File: src/rtl/adc_spi_reader_pkg.sv
// Shared constants, FSM state type and frame-length helper for the ADC SPI reader.
// Latency: n/a (declarations only).
// Backpressure: n/a.
package adc_pkg;

  // Command field: start, single-ended, 3-bit channel select.
  localparam int CMD_BITS = 5;

  // First two command bits sent on every frame.
  localparam logic CMD_START = 1'b1;
  localparam logic CMD_SGL   = 1'b1;

  // Full frame in SCLK periods: command, null bit, then the result.
  function automatic int frame_bits(input int data_w);
    return CMD_BITS + 1 + data_w;
  endfunction

  typedef enum logic [1:0] {
    IDLE  = 2'd0,
    SETUP = 2'd1,
    SHIFT = 2'd2,
    DONE  = 2'd3
  } adc_state_e;

endpackage

File: src/rtl/adc_spi_reader_if.sv
// Request/result bus between the channel sequencer, the input decoder and the ADC reader.
// Latency: n/a (wiring only); NUM_CH/DATA_W must match the reader instance.
// Backpressure: none on the bus; the reader ignores start_i while busy_o is high.
interface adc_spi_reader_if #(
  parameter int NUM_CH = 5,
  parameter int DATA_W = 10
);
  logic [4:0]               channel_i;
  logic                     start_i;
  logic                     miso_i;
  logic                     sclk_o;
  logic                     cs_n_o;
  logic                     mosi_o;
  logic                     busy_o;
  logic                     sample_valid_o;
  logic [4:0]               sample_ch_o;
  logic [DATA_W-1:0]        sample_o;
  logic [NUM_CH*DATA_W-1:0] ch_data_o;

  // Reader side.
  modport slave (
    input  channel_i, start_i, miso_i,
    output sclk_o, cs_n_o, mosi_o, busy_o, sample_valid_o, sample_ch_o, sample_o, ch_data_o
  );

  // Requester / ADC side.
  modport master (
    output channel_i, start_i, miso_i,
    input  sclk_o, cs_n_o, mosi_o, busy_o, sample_valid_o, sample_ch_o, sample_o, ch_data_o
  );
endinterface

File: src/rtl/adc_spi_reader_sclk_gen.sv
// SCLK generator: CLK_DIV-cycle half periods, low half first, with edge strobes.
// Latency: first rise_o strobe CLK_DIV-1 cycles after en_i rises; sclk_o goes high the cycle after.
// Backpressure: none; dropping en_i returns SCLK to idle-low with a cleared counter.
module adc_sclk_gen #(
  parameter int CLK_DIV = 4
) (
  input  logic clk_i,
  input  logic reset_i,
  input  logic en_i,
  output logic sclk_o,
  output logic rise_o,
  output logic fall_o
);

  localparam int CNT_W = (CLK_DIV > 1) ? $clog2(CLK_DIV) : 1;
  localparam logic [CNT_W-1:0] CNT_LAST = CNT_W'(CLK_DIV - 1);

  logic [CNT_W-1:0] half_cnt;
  logic             half_end;

  // Strobes are high in the cycle whose closing edge toggles SCLK.
  assign half_end = en_i && (half_cnt == CNT_LAST);
  assign rise_o   = half_end && !sclk_o;
  assign fall_o   = half_end && sclk_o;

  // Half-period counter wraps at CLK_DIV-1 and toggles SCLK on each wrap.
  always_ff @(posedge clk_i or posedge reset_i) begin
    if (reset_i) begin
      half_cnt <= '0;
      sclk_o   <= 1'b0;
    end else if (!en_i) begin
      half_cnt <= '0;
      sclk_o   <= 1'b0;
    end else if (half_end) begin
      half_cnt <= '0;
      sclk_o   <= ~sclk_o;
    end else begin
      half_cnt <= half_cnt + 1'b1;
    end
  end

endmodule

File: src/rtl/adc_spi_reader.sv
// Runs one SPI frame per start request and stores the result in a per-channel bank (option: ADC_AVG_EN).
// Latency: strobe CLK_DIV*(1+2*FRAME_BITS)+1 cycles after start is sampled; busy for (2+2*FRAME_BITS)*CLK_DIV cycles.
// Backpressure: start_i is level-sampled only while idle; requests during a frame are dropped.
module adc_spi_reader
  import adc_pkg::*;
#(
  parameter int CLK_DIV = 4,
  parameter int NUM_CH  = 5,
  parameter int DATA_W  = 10
) (
  input logic              clk_i,
  input logic              reset_i,
  adc_spi_reader_if.slave  bus
);

  localparam int FRAME_BITS = frame_bits(DATA_W);
  localparam int BIT_W      = $clog2(FRAME_BITS);
  localparam int DLY_W      = $clog2(CLK_DIV);

  localparam logic [BIT_W-1:0] LAST_BIT   = BIT_W'(FRAME_BITS - 1);
  localparam logic [BIT_W-1:0] DATA_FIRST = BIT_W'(CMD_BITS + 1);
  localparam logic [DLY_W-1:0] DLY_LAST   = DLY_W'(CLK_DIV - 1);

  adc_state_e               state;
  logic [DLY_W-1:0]         dly_cnt;
  logic [BIT_W-1:0]         bit_cnt;
  logic [4:0]               ch_lat;
  logic [CMD_BITS-1:0]      cmd_sr;
  logic [DATA_W-1:0]        shreg;
  logic [NUM_CH*DATA_W-1:0] bank;
  logic [DATA_W-1:0]        bank_wr;
  logic                     sclk_rise;
  logic                     sclk_fall;
  logic                     ch_ok;
  logic [4:0]               req_m1;
  logic [4:0]               lat_m1;
  logic [2:0]               ch_idx;

  assign ch_ok  = (bus.channel_i != 5'd0) && (bus.channel_i <= 5'(NUM_CH));
  assign req_m1 = bus.channel_i - 5'd1;
  assign lat_m1 = ch_lat - 5'd1;
  assign ch_idx = lat_m1[2:0];

  assign bus.ch_data_o = bank;

  adc_sclk_gen #(.CLK_DIV(CLK_DIV)) u_sclk (
    .clk_i   (clk_i),
    .reset_i (reset_i),
    .en_i    (state == SHIFT),
    .sclk_o  (bus.sclk_o),
    .rise_o  (sclk_rise),
    .fall_o  (sclk_fall)
  );

`ifdef ADC_AVG_EN
  logic [NUM_CH-1:0] written;
  logic [DATA_W:0]   avg_sum;

  // Rounded mean of the stored and new value; raw value on a slot's first write.
  always_comb begin
    avg_sum = {1'b0, bank[ch_idx*DATA_W +: DATA_W]} + {1'b0, shreg} + (DATA_W+1)'(1);
    bank_wr = written[ch_idx] ? avg_sum[DATA_W:1] : shreg;
  end
`else
  assign bank_wr = shreg;
`endif

  // Frame sequencer: chip select, command shift-out, result shift-in and bank write.
  always_ff @(posedge clk_i or posedge reset_i) begin
    if (reset_i) begin
      state              <= IDLE;
      dly_cnt            <= '0;
      bit_cnt            <= '0;
      ch_lat             <= '0;
      cmd_sr             <= '0;
      shreg              <= '0;
      bank               <= '0;
      bus.cs_n_o         <= 1'b1;
      bus.mosi_o         <= 1'b0;
      bus.busy_o         <= 1'b0;
      bus.sample_valid_o <= 1'b0;
      bus.sample_ch_o    <= '0;
      bus.sample_o       <= '0;
`ifdef ADC_AVG_EN
      written            <= '0;
`endif
    end else begin
      bus.sample_valid_o <= 1'b0;
      case (state)
        IDLE: begin
          if (bus.start_i && ch_ok) begin
            state      <= SETUP;
            ch_lat     <= bus.channel_i;
            // Bits still to send after the start bit; the trailing zero keeps MOSI low afterwards.
            cmd_sr     <= {CMD_SGL, req_m1[2:0], 1'b0};
            bus.mosi_o <= CMD_START;
            bus.cs_n_o <= 1'b0;
            bus.busy_o <= 1'b1;
            dly_cnt    <= '0;
            bit_cnt    <= '0;
            shreg      <= '0;
          end
        end
        SETUP: begin
          if (dly_cnt == DLY_LAST) begin
            dly_cnt <= '0;
            state   <= SHIFT;
          end else begin
            dly_cnt <= dly_cnt + 1'b1;
          end
        end
        SHIFT: begin
          // The ADC's null bit and the command-phase bits are never shifted in.
          if (sclk_rise && (bit_cnt >= DATA_FIRST)) begin
            shreg <= (shreg << 1) | DATA_W'(bus.miso_i);
          end
          if (sclk_fall) begin
            bus.mosi_o <= cmd_sr[CMD_BITS-1];
            cmd_sr     <= cmd_sr << 1;
            if (bit_cnt == LAST_BIT) begin
              bit_cnt            <= '0;
              state              <= DONE;
              bus.cs_n_o         <= 1'b1;
              bus.mosi_o         <= 1'b0;
              bus.sample_valid_o <= 1'b1;
              bus.sample_o       <= shreg;
              bus.sample_ch_o    <= ch_lat;
              bank[ch_idx*DATA_W +: DATA_W] <= bank_wr;
`ifdef ADC_AVG_EN
              written[ch_idx]    <= 1'b1;
`endif
            end else begin
              bit_cnt <= bit_cnt + 1'b1;
            end
          end
        end
        DONE: begin
          if (dly_cnt == DLY_LAST) begin
            dly_cnt    <= '0;
            state      <= IDLE;
            bus.busy_o <= 1'b0;
          end else begin
            dly_cnt <= dly_cnt + 1'b1;
          end
        end
        default: state <= IDLE;
      endcase
    end
  end

endmodule

File: src/flat_wrapper.sv
// flat-port wrapper written by rule: the top's interface ports become plain ports
module adc_spi_reader_flat import adc_pkg::*;
#(
  parameter int CLK_DIV = 4,
  parameter int NUM_CH  = 5,
  parameter int DATA_W  = 10
)
  (clk_i, reset_i, bus_channel_i, bus_start_i, bus_miso_i, bus_sclk_o, bus_cs_n_o, bus_mosi_o, bus_busy_o, bus_sample_valid_o, bus_sample_ch_o, bus_sample_o, bus_ch_data_o);
  adc_spi_reader_if #(.NUM_CH(NUM_CH), .DATA_W(DATA_W)) bus_i ();
  input logic clk_i;
  input logic reset_i;
  input wire logic [$bits(bus_i.channel_i)-1:0] bus_channel_i;
  input wire logic [$bits(bus_i.start_i)-1:0] bus_start_i;
  input wire logic [$bits(bus_i.miso_i)-1:0] bus_miso_i;
  output wire logic [$bits(bus_i.sclk_o)-1:0] bus_sclk_o;
  output wire logic [$bits(bus_i.cs_n_o)-1:0] bus_cs_n_o;
  output wire logic [$bits(bus_i.mosi_o)-1:0] bus_mosi_o;
  output wire logic [$bits(bus_i.busy_o)-1:0] bus_busy_o;
  output wire logic [$bits(bus_i.sample_valid_o)-1:0] bus_sample_valid_o;
  output wire logic [$bits(bus_i.sample_ch_o)-1:0] bus_sample_ch_o;
  output wire logic [$bits(bus_i.sample_o)-1:0] bus_sample_o;
  output wire logic [$bits(bus_i.ch_data_o)-1:0] bus_ch_data_o;
  assign bus_i.channel_i = bus_channel_i;
  assign bus_i.start_i = bus_start_i;
  assign bus_i.miso_i = bus_miso_i;
  assign bus_sclk_o = bus_i.sclk_o;
  assign bus_cs_n_o = bus_i.cs_n_o;
  assign bus_mosi_o = bus_i.mosi_o;
  assign bus_busy_o = bus_i.busy_o;
  assign bus_sample_valid_o = bus_i.sample_valid_o;
  assign bus_sample_ch_o = bus_i.sample_ch_o;
  assign bus_sample_o = bus_i.sample_o;
  assign bus_ch_data_o = bus_i.ch_data_o;
  adc_spi_reader #(.CLK_DIV(CLK_DIV), .NUM_CH(NUM_CH), .DATA_W(DATA_W)) u_core (.clk_i(clk_i), .reset_i(reset_i), .bus(bus_i));
endmodule
File: config.mk
export PLATFORM = ihp-sg13g2
export DESIGN_NAME = adc_spi_reader_flat
export DESIGN_NICKNAME = d
export VERILOG_FILES = /design/src/rtl/adc_spi_reader_pkg.sv /design/src/rtl/adc_spi_reader_if.sv /design/src/rtl/adc_spi_reader_sclk_gen.sv /design/src/rtl/adc_spi_reader.sv /design/src/flat_wrapper.sv
export SDC_FILE = /design/constraint.sdc
export NUM_CORES = 1
export LEC_CHECK = 0
export BUFFER_PORTS_ARGS = -buffer_cell sg13g2_buf_2
export CAP_MARGIN = 20
export CORE_MARGIN = 20
export CORE_UTILIZATION = 59
export CTS_CLUSTER_DIAMETER = 40
export DETAILED_ROUTE_END_ITERATION = 10
export GPL_ROUTABILITY_DRIVEN = 0
export PLACE_DENSITY = 0.94
export SYNTH_ARGS = -nofsm -noshare
export SYNTH_HDL_FRONTEND = slang
export SYNTH_HIERARCHICAL = 1
export SYNTH_SLANG_ARGS = --single-unit
File: constraint.sdc
create_clock -name clk_i -period 3.41 [get_ports clk_i]
set_clock_uncertainty 0.05 [all_clocks]
set_input_delay 0.341 -clock clk_i [delete_from_list [all_inputs] [get_ports clk_i]]
set_output_delay 0.341 -clock clk_i [all_outputs]
set_load 0.02 [all_outputs]
=== After elaboration in Yosys (flattened, before gate mapping) ===
Index checks and enable logic that the tools add are counted.

* Input bits: 9
* Output and inout bits: 70
* Logic and storage cells: 99
* Register bits: 100

* Bitwise operators: 2
* Multiplexer cells: 37
* Shifts and indexed selects: 2
* Equality and inequality tests: 13
* $lt $le $gt $ge: 2
* $mul: 1
* $add $sub $neg: 6
* Reductions and logical operators: 21

{| class="wikitable"
|+ Operators with widths
! operator !! count
|-
| $bwmux 50 || 1
|-
| $shift 10x34->50 const A || 1
|-
| $shiftx 10x34->50 || 1
|-
| $neg 7->34 || 1
|-
| $mux 10 || 2
|-
| $pmux 10 s2 || 1
|-
| $mux 2 || 9
|-
| $ne 2x1->1 const B || 7
|-
| $mux 1 || 12
|-
| $mux 4 || 3
|-
| $reduce_and 3->1 || 4
|-
| $mux 5 || 2
|-
| $or 10x1->10 || 1
|-
| $pmux 5 s2 || 1
|-
| $eq 2x2->1 const B || 4
|-
| $pmux 2 s4 || 1
|-
| $pmux 4 s2 || 1
|-
| $logic_and 1x1->1 || 6
|-
| $mul 3x3->6 const B || 1
|-
| $pmux 1 s2 || 3
|-
| $reduce_bool 2->1 || 3
|-
| $sub 3x1->3 const B || 2
|-
| $le 5x3->1 const B || 1
|-
| $reduce_and 5->1 || 1
|-
| other kinds (13) || 15
|}

=== Longest topological paths before layout ===
Gate-level depths: netlist of the first run.

* Depth after elaboration: 6
* Mapped depth: 11
* Gate-level depth less buffers: 10

=== By module ===
Netlist of the first run, hierarchy kept.

{| class="wikitable"
|+ By module, submodules not included
! module !! instances !! area each (um^2) !! cells each !! sequential area each (um^2)
|-
| adc_spi_reader || 1 || 7175.5 || 300 || 4702.9
|-
| adc_sclk_gen || 1 || 261.3 || 15 || 147.0
|}

=== Least setup slack after synthesis of the first run ===
No wires, ideal clock.

* Path type: register -> register
* From: register u_core.state[0]
* To: register u_core.bank[25], in the netlist u_core/bus.ch_data_o[25]
* Required time: 3.238 ns
* Stages on the path, launching flop included: 12
* Arrival: 1.482 ns
* Period minus slack after synthesis: 1.654 ns
* Setup slack: 1.756 ns
* Cell sequence: dfrbpq_1 > nand2b_2 > inv_4 > nand3_1 > nor2_1 > and2_1 > buf_2 > nand3_1 > inv_2 > and4_1 > buf_8 > mux2_1

* Longest elaborated chain between the ends: 4

{| class="wikitable"
|+ Ends and longest elaborated chain
! element !! RTL line !! source
|-
| start: declaration || adc_spi_reader.sv:24 || <nowiki>adc_state_e state;</nowiki>
|-
| start signal: assignment || adc_spi_reader.sv:71 || <nowiki>state <= IDLE;</nowiki>
|-
| start signal: assignment || adc_spi_reader.sv:92 || <nowiki>state <= SETUP;</nowiki>
|-
| start signal: assignment || adc_spi_reader.sv:107 || <nowiki>state <= SHIFT;</nowiki>
|-
| $eq 2x2->1 || adc_spi_reader.sv:49 || <nowiki>.en_i (state == SHIFT),</nowiki>
|-
| $logic_and 1x1->1 || adc_spi_reader_sclk_gen.sv:22 || <nowiki>assign half_end = en_i && (half_cnt == CNT_LAST);</nowiki>
|-
| $logic_and 1x1->1 || adc_spi_reader_sclk_gen.sv:24 || <nowiki>assign fall_o = half_end && sclk_o;</nowiki>
|-
| net u_core.sclk_fall || adc_spi_reader.sv:33 || <nowiki>logic sclk_fall;</nowiki>
|-
| $reduce_and 3->1 (no source line) || - ||
|-
| end signal: indexed assignment || adc_spi_reader.sv:128 || <nowiki>bank[ch_idx*DATA_W +: DATA_W] <= bank_wr;</nowiki>
|-
| end: declaration || adc_spi_reader.sv:30 || <nowiki>logic [NUM_CH*DATA_W-1:0] bank;</nowiki>
|}

The timed path passes the listed nets, and every way through them passes these cells.
A chain may end at the register's enable or synchronous reset.

=== Final worst setup path of the first run ===
* From: register u_core.state[1]
* To: register u_core.bank[19], in the netlist u_core/bus.ch_data_o[19]

Same word-level chain as after synthesis.

==> metrics.md, run 1 <==
| Metric | Value |
|---|---|
| Setup-failing EPs final | 0 |
| IO Count | 79 |
| Leading cell types by total area after synthesis | dfrbpq_1 (65%), mux2_1 (15%), o21ai_1 (2.1%), a22oi_1 (1.8%), inv_1 (1.7%) |
| Number of global-route vias before repair | 2815 |
| Most frequent cells after synthesis | dfrbpq_1 (99), mux2_1 (63), inv_1 (23) |
| Sequential group share of total power | 0.670 |
| Dominant cell by count in the synthesized netlist | dfrbpq_1 |
| Worst setup path category | register to register |
| Leakage component of the power | 0.258 uW |
| Synthesis-stage register bit count | 99 |
| Horizontal die dimension | 152 um |
| Crit end category | register |
| Synthesized instance count | 315 |
| Max-Cap Viols | 0 |
| Internal power | 2170 uW |
| Synth Warn # | 5 |
| Maximum VDD drop | 2.28 mV |
| Critical Path Slowest Stage Cell | nor4_2 |
| Setup slack after layout | 1.25 ns |
| Maximum clock path buffer count | 2 |
| Metal2 wire length | 6.89 mm |
| Critical path peak fanout | 7 |
| Clock Sinks | 99 |
| Final wirelength | 13.3 mm |
| Clock tree from TritonCTS | built |
| Via count | 2767 |
| Unrepaired setup endpoints after global routing | no |
| Number of placement rows | 28 |
| Per-instance average area after synthesis | 23.6 sq um |
| Worst setup SP type | register |
| Post-Layout Cell Count | 439 |
| Worst Max-Slew Pin Slew | 0.410 ns |
| Proportion of netlist area held by the largest area contributor | 0.652 |
| CTS clk-pin slew, worst paths | 0.04 ns |
| Number of max-fanout violations in the final report | 1 |
| P per Cell Area | 306 mW/mm^2 |
| Detailed placement HPWL | 10.2 mm |
| Maximum level of the CTS H-tree | 4 |
| Total placed instance area | 0.00821 sq mm |
| Arrival time of data at the critical path endpoint | 2.33 ns |
| Placed cells | 409 |
| Count of hold buffers inserted by post-cts repair | 0 |
| Number of endpoints with negative hold slack in the final report | 0 |
| Violated checks | fanout limit |
| Buffers on Ports | 78 |
| DRT Pass-1 Iters | 4 |
| Synth cell types | 32 |
| Max layer used | Metal4 |
| Worst Setup Slack post-DPL | 1.26 ns |
| Final routed DRC violation total | 0 |
| Net switching share of the total power | 0.183 |
| Final worst path period need | 2.16 ns |
| Startpoint of the worst hold path | bus_channel_i[2] |
| Netlist area before placement | 0.00744 sq mm |
| DIE HEIGHT | 152 um |
| All-layer global routing usage | 0.0789 |
| Critical Path Most Common Cell | nand3_1 |
| Sequential element share of the synthesized area | 0.652 |
| Reg2Reg Launch Point | u_core/state[1] |
| Aggregate negative setup slack | 0 ns |
| Maximum frequency from static timing analysis | 0.463 GHz |
| Final count of pins violating max slew | 0 |
| Clock Power Share | 0.243 |
| Synth area leader | dfrbpq_1 |
| Setup crit start | u_core/state[1] |
| Relative area change from synthesis to final layout | 16.6% |
| Sequence of cells on the critical path | nand2b_2 -> inv_4 -> nand3_1 -> nor2_1 -> and2_1 -> nand3_1 -> nor4_2 -> buf_1 -> mux2_1 |
| Data required time at the worst endpoint | 3.58 ns |
| Number of resized instances in the post-cts repair step | 0 |
| Predominant post-synthesis flop cell | dfrbpq_1 |
| Gate power share | 0.087 |
| Detail-routed via count per cell | 6.30 |
| Tap cell instance count | 0 |
| Slew Limit Headroom | 0.836 |
| 1st-iter DRT viols | 139 |
| Net switching power | 487 uW |
| Delay contributed by the slowest stage of the critical path | 0.38 ns |
| Antenna cell count | 0 |
| Number of buffers created by CTS | 17 |
| Root Buffer Master | buf_4 |
| Post-CTS Repair Setup Buffers | 0 |
| Total length of routed Metal3 wires | 5.90 mm |
| Die area | 0.0232 sq mm |
| Final layout net count | 437 |
| Skew-Pair Late Insertion Delay | 0.34 ns |
| Remaining antenna violation count | 0 |
| Final clock period utilization by the worst path | 0.634 |
| Leftover overflow at the end of global routing | 0 |
| Wire length per cell after detailed routing | 30.4 um |
| Tightest Hold Check Type | primary input to register |
| Number of antenna violations at the first check in global routing | 0 |
| Utilization of the core after routing | 0.732 |
| Metal4 Wirelength | 528 um |
| Synthesized net count | 324 |
| Wire length of the first global-routing pass | 20.5 mm |
| Final cell area excluding filler cells | 0.00867 sq mm |
| Fraction of final layout cells sized beyond drive strength 1 | 0.232 |
| Core region area | 0.0118 sq mm |
| Outcome | complete, but fails checks |
| Maximum number of pins on one net before global-route repair | 17 |
| Starting Density | 0.628 |
==> cells in the final DEF (no fill, tap or decap) <==
cell      synthesis  final
nand2b_2          1      1
a22oi_1          12     12
and3_1            3      3
nand2b_1          2      2
or3_1             1      1
nand2_2           1      1
buf_4             5      1
nand3_1          10     10
nand2_1          11     11
and4_1            1      1
o21ai_1          17     17
and2_1            7      7
xor2_1            3      3
buf_8             1     16
nor3_1            3      3
a21oi_1           3      3
nor4_2            2      2
dfrbpq_1         99     99
or2_1             1      1
mux2_1           63     63
buf_1             7     30
nor2b_1           7      7
a221oi_1          1      1
nor2_1           11     11
nand3b_1          3      3
inv_4             1      1
buf_2             2     79
a21o_1            7      7
inv_2             1      1
nand4_1           4      4
inv_1            23     36
xnor2_1           2      2
==> cell type report <==
type	instances	area, sq um
multi-input cells	176	2280
flip-flops and latches	99	4850
clock inverters	13	70.8
clock buffers	17	392
inverters	25	143
fillers	486	3170
repair buffers	109	934
==> sequential cells by signal, indices dropped and copies added, names as in the netlist <==
name / flops
u_core/bus.sample_valid_o: 1
u_core/u_sclk/half_cnt: 2
u_core/bus.busy_o: 1
u_core/cmd_sr: 4
u_core/bus.ch_data_o: 50
u_core/bit_cnt: 4
u_core/bus.mosi_o: 1
u_core/bus.sample_o: 10
u_core/bank_wr: 10
u_core/state: 2
u_core/ch_lat: 5
u_core/bus.sample_ch_o: 5
u_core/dly_cnt: 2
u_core/u_sclk/sclk_o: 1
u_core/bus.cs_n_o: 1
==> worst max-delay path: cells and delay by family (launching register included) <==
family | cells | cell delay [ns]
flip-flops | 1 | 0.26
multiplexers | 1 | 0.21
AND/OR/NAND/NOR | 6 | 1.22
buffers and inverters | 2 | 0.30
==> per-layer routing <==
layer	vias up	GRT usage
Metal3	96	0.126
Metal4	0	0
Metal5	-	0
Metal1	1411	-
Metal2	1260	0.198
==> path summary, 6_finish.rpt <==
kind                                                   to  slack, ns  cells after the start
worst max-delay path             u_core/bus.ch_data_o[19]       1.25                      9
min in group asynchronous       u_core/u_sclk/half_cnt[0]       0.21                      2
worst min-delay path                     u_core/ch_lat[2]       0.14                      3
worst max register to register   u_core/bus.ch_data_o[19]       1.25                      9
max in group asynchronous         u_core/bus.ch_data_o[8]       2.00                      6
worst min register to register           u_core/ch_lat[3]       0.23                      1
==> power by group through the flow <==
stage	registers, uW	logic, uW	clock network, uW
global placement	1790	222	0
CTS	1780	233	657
detailed placement	1800	232	0
global route	1790	252	701
floorplan	1790	156	0
finish	1780	231	646
==> cells by family after synthesis <==
logic type / Yosys count / share of synthesized area
simple gates: 68 / 0.0871
compound gates: 40 / 0.0558
buf+inv: 40 / 0.0415
xor+xnor: 5 / 0.00976
mux: 63 / 0.154
flops: 99 / 0.652
==> per-stage QoR <==
step           power [uW]  hold slack, ns
6_report             2660           0.140
2_1_floorplan        1940           0.205
5_1_grt              2740           0.128
3_5_place_dp         2030           0.223
3_3_place_gp         2010           0.216
4_1_cts              2670           0.127
No activity file was read; power rests on OpenSTA's default activity.
==> inputs of run 2 (changes only) <==
--- a/config.mk
+++ b/config.mk
@@ -8,11 +8,11 @@
 export BUFFER_PORTS_ARGS = -buffer_cell sg13g2_buf_2
 export CAP_MARGIN = 20
 export CORE_MARGIN = 20
-export CORE_UTILIZATION = 59
+export CORE_UTILIZATION = 50
 export CTS_CLUSTER_DIAMETER = 40
 export DETAILED_ROUTE_END_ITERATION = 10
 export GPL_ROUTABILITY_DRIVEN = 0
-export PLACE_DENSITY = 0.94
+export PLACE_DENSITY = 0.85
 export SYNTH_ARGS = -nofsm -noshare
 export SYNTH_HDL_FRONTEND = slang
 export SYNTH_HIERARCHICAL = 1
==> constraint.sdc (replaced) <==
create_clock -name clk_i -period 1.7 [get_ports clk_i]
set_clock_uncertainty 0.05 [all_clocks]
set_input_delay 0.17 -clock clk_i [delete_from_list [all_inputs] [get_ports clk_i]]
set_output_delay 0.17 -clock clk_i [all_outputs]
set_load 0.02 [all_outputs]
==> metrics.md, run 2 (synthesis gave the netlist of run 1 again) <==
| Metric | Value |
|---|---|
| Outcome | complete, but fails checks |
| Violated checks | fanout limit |
| Core region area | 0.0142 sq mm (+20%) |
| Final wirelength | 13.3 mm (-0.43%) |
| Final routed DRC violation total | 0 (unchanged) |
| Critical Path Most Common Cell | nand3_1 |
| Buffers on Ports | 78 (unchanged) |
| Final worst path period need | 1.63 ns (-0.528 ns) |
| Detailed placement HPWL | 10.0 mm (-2.0%) |
| Die area | 0.0262 sq mm (+13%) |
| Buf/Inv on CP | 3 (+1) |
| Setup-failing EPs final | 0 (unchanged) |
| Remaining antenna violation count | 0 (unchanged) |
| Delay contributed by the slowest stage of the critical path | 0.27 ns (-0.11 ns) |
| IO Count | 79 (unchanged) |
| Total placed instance area | 0.00832 sq mm (+1.3%) |
| Detail-routed via count per cell | 6.00 (-4.9%) |
| Metal4 Wirelength | 249 um (-53%) |
| Setup slack after layout | 0.0666 ns (-1.18 ns) |
| Sequence of cells on the critical path | nand2b_2 -> inv_4 -> nand3_1 -> nor2_2 -> and2_1 -> nand3_1 -> inv_2 -> and4_1 -> buf_2 -> mux2_1 |
| Worst setup SP type | register |
| CP top delay family | simple AND/OR/NAND/NOR gates |
| Maximum number of pins on one net before global-route repair | 17 (unchanged) |
| Via count | 2782 (+0.54%) |
| Maximum frequency from static timing analysis | 0.612 GHz (+32%) |
| P per Cell Area | 600 mW/mm^2 (+96%) |
| Wire length of the first global-routing pass | 20.2 mm (-1.3%) |
| Worst Setup Slack post-DPL | 0.0486 ns (-1.21 ns) |
| Maximum level of the CTS H-tree | 4 (unchanged) |
| Clock tree from TritonCTS | built |
| Max layer used | Metal4 |
| Maximum VDD drop | 7.93 mV (+250%) |
| Number of placement rows | 31 (+11%) |
| Number of antenna violations at the first check in global routing | 0 (unchanged) |
| Data required time at the worst endpoint | 1.87 ns (-1.71 ns) |
| Number of buffers created by CTS | 17 (unchanged) |
| 1st-iter DRT viols | 145 (+4.3%) |
| DRT Pass-1 Iters | 4 (unchanged) |
| Utilization of the core after routing | 0.628 (-0.104) |
| Final layout net count | 462 (+5.7%) |
| Number of fill cells | 665 (+37%) |
| Number of max-fanout violations in the final report | 1 (unchanged) |
| Most frequent cells in the layout | dfrbpq_1 (99), buf_2 (83), mux2_1 (63) |
| Antenna cell count | 0 (unchanged) |
| Wire length per cell after detailed routing | 28.6 um (-5.8%) |
| Tightest Hold Check Type | primary input to register |
| Overall power after layout | 5360 uW (+100%) |
| Maximum clock path buffer count | 2 (unchanged) |
| Starting Density | 0.523 (-0.106) |
| Flip-flop count of the largest register, all copies and words added | 50 (unchanged) |
| Leftover overflow at the end of global routing | 0 (unchanged) |
| Worst setup path category | register to register |
| Max-Cap Viols | 0 (unchanged) |
| Number of global-route vias before repair | 2950 (+4.8%) |
| Most common library cell in the layout ignoring fill and taps | dfrbpq_1 |
| All-layer global routing usage | 0.0689 (-0.0100) |
| Tap cell instance count | 0 (unchanged) |
| Final cell area excluding filler cells | 0.00894 sq mm (+3.1%) |
| CTS clk-pin slew, worst paths | 0.04 ns (about the same) |
| Skew-Pair Late Insertion Delay | 0.34 ns (about the same) |
| Metal2 wire length | 6.93 mm (+0.58%) |
| Leakage component of the power | 0.394 uW (+52%) |
| Number of endpoints with negative hold slack in the final report | 0 (unchanged) |
| Final clock period utilization by the worst path | 0.961 (+0.327) |
| Horizontal die dimension | 162 um (+6.4%) |
| Arrival time of data at the critical path endpoint | 1.80 ns (-0.53 ns) |
| Critical path peak fanout | 5 (-2) |
| Relative area change from synthesis to final layout | 20.2% |
| Unrepaired setup endpoints after global routing | yes |
| Total length of routed Metal3 wires | 6.09 mm (+3.1%) |
| Worst Max-Slew Pin Slew | 0.250 ns (-0.160 ns) |
| Slew Limit Headroom | 0.900 (+0.0639) |
| Critical Path Slowest Stage Cell | and4_1 |
| Fraction of final layout cells sized beyond drive strength 1 | 0.239 (+0.00688) |
| DIE HEIGHT | 162 um (+6.4%) |
| Crit end category | register |
| Final count of pins violating max slew | 0 (unchanged) |
| Clock Sinks | 99 (unchanged) |
| Root Buffer Master | buf_4 |
-- run 2: changes by cell type in the layout (fill, tap and decap cells not counted) --
cell	change
buf_8	+1
dlygate4sd3_1	+5
nor2_1	-1
nor2_2	+1
buf_4	+2
inv_1	-1
buf_1	+13
buf_2	+4
inv_2	+1
-- run 2: timing repair --
item,in CTS,in global routing
hold buffers,4,1
endpoints found under the setup margin,0,33
setup buffers,0,9
gates resized for setup,0,5
hold endpoints to repair,4,1
-- run 2: through the flow --
step / std cells / hold WS (ns) / setup TNS [ns]
floorplan: 315 / 0.201 / 0
global placement: 420 / 0.214 / 0
detailed placement: 420 / 0.216 / 0
CTS: 454 / 0.00624 / 0
global route: 464 / 0.172 / -0.231
finish: 464 / 0.171 / 0
-- run 2: worst min-delay path: cells and delay by family --
kind	cells	cell delay, ns
buf+inv	1	0.05
compound gates	1	0.06
simple gates	3	0.23
-- run 2: cell type report --
class / instances / area [sq um] / share of cell area
clock buffers: 17 / 392 / 0.0438
repair buffers: 134 / 1200 / 0.134
multi-input cells: 176 / 2280 / 0.255
inverters: 25 / 145 / 0.0162
flip-flops and latches: 99 / 4850 / 0.543
clock inverters: 13 / 70.8 / 0.00792
-- run 2: metal layers --
metal   up-vias  track usage
Metal4        0      0.00139
Metal2     1274        0.166
Metal5        -            0
Metal3       47        0.114
Metal1     1461            -
-- run 2: power breakdown --
part / switching, uW / internal (uW) / total (uW)
clock: 566 / 733 / 1300
combinational: 282 / 223 / 505
sequential: 137 / 3420 / 3560
total: 986 / 4370 / 5360
-- run 2: worst paths after layout --
| path | start | end | slack, ns | cells after the start |
|---|---|---|---|---|
| min | bus_channel_i[3] | u_core/bus.cs_n_o | 0.17 | 5 |
| max reg2reg | u_core/state[0] | u_core/bus.ch_data_o[24] | 0.07 | 10 |
| min in group asynchronous | reset_i | u_core/state[1] | 0.40 | 3 |
| max | u_core/state[0] | u_core/bus.ch_data_o[24] | 0.07 | 10 |
| max in group asynchronous | reset_i | u_core/bus.mosi_o | 0.67 | 5 |
| min reg2reg | u_core/ch_lat[4] | u_core/ch_lat[4] | 0.23 | 1 |
==> inputs of run 3 (changes only) <==
==> constraint.sdc (replaced) <==
create_clock -name clk_i -period 1.5 [get_ports clk_i]
set_clock_uncertainty 0.05 [all_clocks]
set_input_delay 0.15 -clock clk_i [delete_from_list [all_inputs] [get_ports clk_i]]
set_output_delay 0.15 -clock clk_i [all_outputs]
set_load 0.02 [all_outputs]
==> metrics.md, run 3 (synthesis gave the netlist of run 1 again) <==
| Metric | Value |
|---|---|
| Outcome | complete, but fails checks |
| Violated checks | fanout limit, setup timing |
| 1st-iter DRT viols | 153 (+5.5%) |
| Unrepaired setup endpoints after global routing | yes |
| DRT Pass-1 Iters | 4 (unchanged) |
| Fraction of final layout cells sized beyond drive strength 1 | 0.257 (+0.0177) |
| Metal2 wire length | 7.11 mm (+2.6%) |
| Number of fill cells | 640 (-3.8%) |
| Detailed placement HPWL | 10.2 mm (+1.9%) |
| Setup slack after layout | -0.00234 ns (-0.0689 ns) |
| Number of placement rows | 31 (unchanged) |
| Maximum clock path buffer count | 2 (unchanged) |
| Number of max-fanout violations in the final report | 1 (unchanged) |
| Clock Sinks | 99 (unchanged) |
| Core region area | 0.0142 sq mm (unchanged) |
| Buffers on Ports | 78 (unchanged) |
| P per Cell Area | 673 mW/mm^2 (+12%) |
| Arrival time of data at the critical path endpoint | 1.67 ns (-0.13 ns) |
| Skew-Pair Late Insertion Delay | 0.34 ns (about the same) |
| Wire length per cell after detailed routing | 28.8 um (+0.84%) |
| Most Crowded Layer GR | Metal2 |
| Worst Setup Slack post-DPL | -0.000712 ns (-0.0493 ns) |
| Maximum level of the CTS H-tree | 4 (unchanged) |
| Final count of pins violating max slew | 0 (unchanged) |
| Sequence of cells on the critical path | nand2b_2 -> inv_4 -> nand3_1 -> nor2_2 -> and2_1 -> nand3_1 -> buf_4 -> nor4_2 -> buf_4 -> mux2_1 |
| Max-Cap Viols | 0 (unchanged) |
| Utilization of the core after routing | 0.637 (+0.00854) |
| Metal4 demand-to-capacity share in global routing | 0 (-0.00139) |
| CTS clk-pin slew, worst paths | 0.04 ns (about the same) |
| Metal4 Wirelength | 389 um (+56%) |
| Storage element area | 0.00485 sq mm (about the same) |
| Total length of routed Metal3 wires | 5.96 mm (-2.1%) |
| Flip-flop count of the largest register, all copies and words added | 50 (unchanged) |
| Most frequent cells in the layout | dfrbpq_1 (98), buf_2 (81), mux2_1 (63) |
| Wire length of the first global-routing pass | 20.1 mm (-0.64%) |
| Crit end category | register |
| Worst Max-Slew Pin Slew | 0.281 ns (+0.0308 ns) |
| Maximum frequency from static timing analysis | 0.666 GHz (+8.7%) |
| Final wirelength | 13.5 mm (+1.5%) |
| Final routed DRC violation total | 0 (unchanged) |
| Critical Path Slowest Stage Cell | dfrbpq_2 |
| Worst setup path category | register to register |
| Worst setup SP type | register |
| Leakage component of the power | 0.395 uW (+0.27%) |
| Starting Density | 0.523 (unchanged) |
| Setup-failing EPs final | 1 (+1) |
| Die area | 0.0262 sq mm (unchanged) |
| Clock tree from TritonCTS | built |
| IO Count | 79 (unchanged) |
| Number of global-route vias before repair | 2858 (-3.1%) |
| Final layout net count | 463 (+0.22%) |
| Root Buffer Master | buf_4 |
| Number of buffers created by CTS | 17 (unchanged) |
| Tap cell instance count | 0 (unchanged) |
| Most common library cell in the layout ignoring fill and taps | dfrbpq_1 |
| Total placed instance area | 0.00836 sq mm (+0.48%) |
| All-layer global routing usage | 0.0688 (about the same) |
| Number of antenna violations at the first check in global routing | 0 (unchanged) |
| Final cell area excluding filler cells | 0.00906 sq mm (+1.4%) |
| Final worst path period need | 1.50 ns (-0.131 ns) |
| DIE HEIGHT | 162 um (unchanged) |
| Leftover overflow at the end of global routing | 0 (unchanged) |
| Delay contributed by the slowest stage of the critical path | 0.18 ns (-0.09 ns) |
| Data required time at the worst endpoint | 1.67 ns (-0.20 ns) |
| Relative area change from synthesis to final layout | 21.8% |
| Slew Limit Headroom | 0.888 (-0.0123) |
| Number of endpoints with negative hold slack in the final report | 0 (unchanged) |
| Metal2 usage in global routing | 0.173 (+0.00714) |
| Tightest Hold Check Type | primary input to register |
| Final clock period utilization by the worst path | 1.00 (+0.0407) |
| Antenna cell count | 0 (unchanged) |
| Setup slack of the worst register-to-register path | -0.002 ns (-0.07 ns) |
| Detail-routed via count per cell | 5.99 (about the same) |
| Maximum VDD drop | 10.1 mV (+27%) |
| Maximum number of pins on one net before global-route repair | 17 (unchanged) |
| Multi-input logic area | 0.00228 sq mm (about the same) |
| Metal3 capacity usage during global routing | 0.110 (-0.00453) |
| Via count | 2798 (+0.58%) |
| Critical path peak fanout | 6 (+1) |
| Horizontal die dimension | 162 um (unchanged) |
| Remaining antenna violation count | 0 (unchanged) |
run 3: cell count changes in the layout (fill, tap and decap cells not counted), moves of 2 or more:
| cell | before | now |
|---|---|---|
| and3_1 | 3 | 1 |
| and3_2 | 0 | 2 |
| buf_1 | 43 | 41 |
| buf_2 | 83 | 81 |
| buf_4 | 3 | 5 |
| buf_8 | 17 | 22 |
run 3: final cells by class:
class / count / area share
Sequential cell: 99 / 0.535
Multi-Input combinational cell: 176 / 0.252
Timing Repair Buffer: 135 / 0.143
Clock buffer: 19 / 0.0449
Inverter: 25 / 0.0164
Clock inverter: 13 / 0.00781
run 3: metal layers:
metal   share of wire  vias to the layer above
Metal1              -                     1465
Metal2           0.53                     1263
Metal3           0.44                       70
Metal4          0.029                        0
Metal5              0                        -
run 3: power by group:
group	total [uW]	internal [uW]	switching (uW)
Clock	1490	846	644
Combinational	564	254	310
Sequential	4040	3880	162
run 3: path summary, 6_finish.rpt:
kind	startpoint	end	cells past startpoint
worst max-delay path	u_core/state[0]	u_core/bus.ch_data_o[13]	10
worst max register to register	u_core/state[0]	u_core/bus.ch_data_o[13]	10
worst min register to register	u_core/ch_lat[3]	u_core/ch_lat[3]	1
min in group asynchronous	reset_i	u_core/bus.ch_data_o[43]	3
worst min-delay path	bus_channel_i[3]	u_core/state[0]	5
max in group asynchronous	reset_i	u_core/bus.ch_data_o[46]	5
run 3: metrics by stage:
step	total power (uW)	setup TNS, ns	instances	hold WS [ns]
floorplan	4410	-3.53	315	0.181
global placement	4600	0	425	0.214
detailed placement	4630	-0.000712	425	0.216
CTS	6110	-0.00404	462	0.00583
global route	6280	-1.35	467	0.217
finish	6090	-0.00234	467	0.196
run 3: timing repair:
action / 4_1_cts / 5_1_grt
setup buffers: 1 / 4
endpoints found under the hold margin: 5 / 4
endpoints found under the setup margin: 17 / 50
hold buffers: 4 / 1
pin swaps: 0 / 2
resized for setup: 5 / 15
run 3: critical path, delay by kind of cell (launching register included):
kind	cells	cell delay, ns
buffers and inverters	3	0.33
flip-flops	1	0.18
AND/OR/NAND/NOR	6	0.65
multiplexers	1	0.18
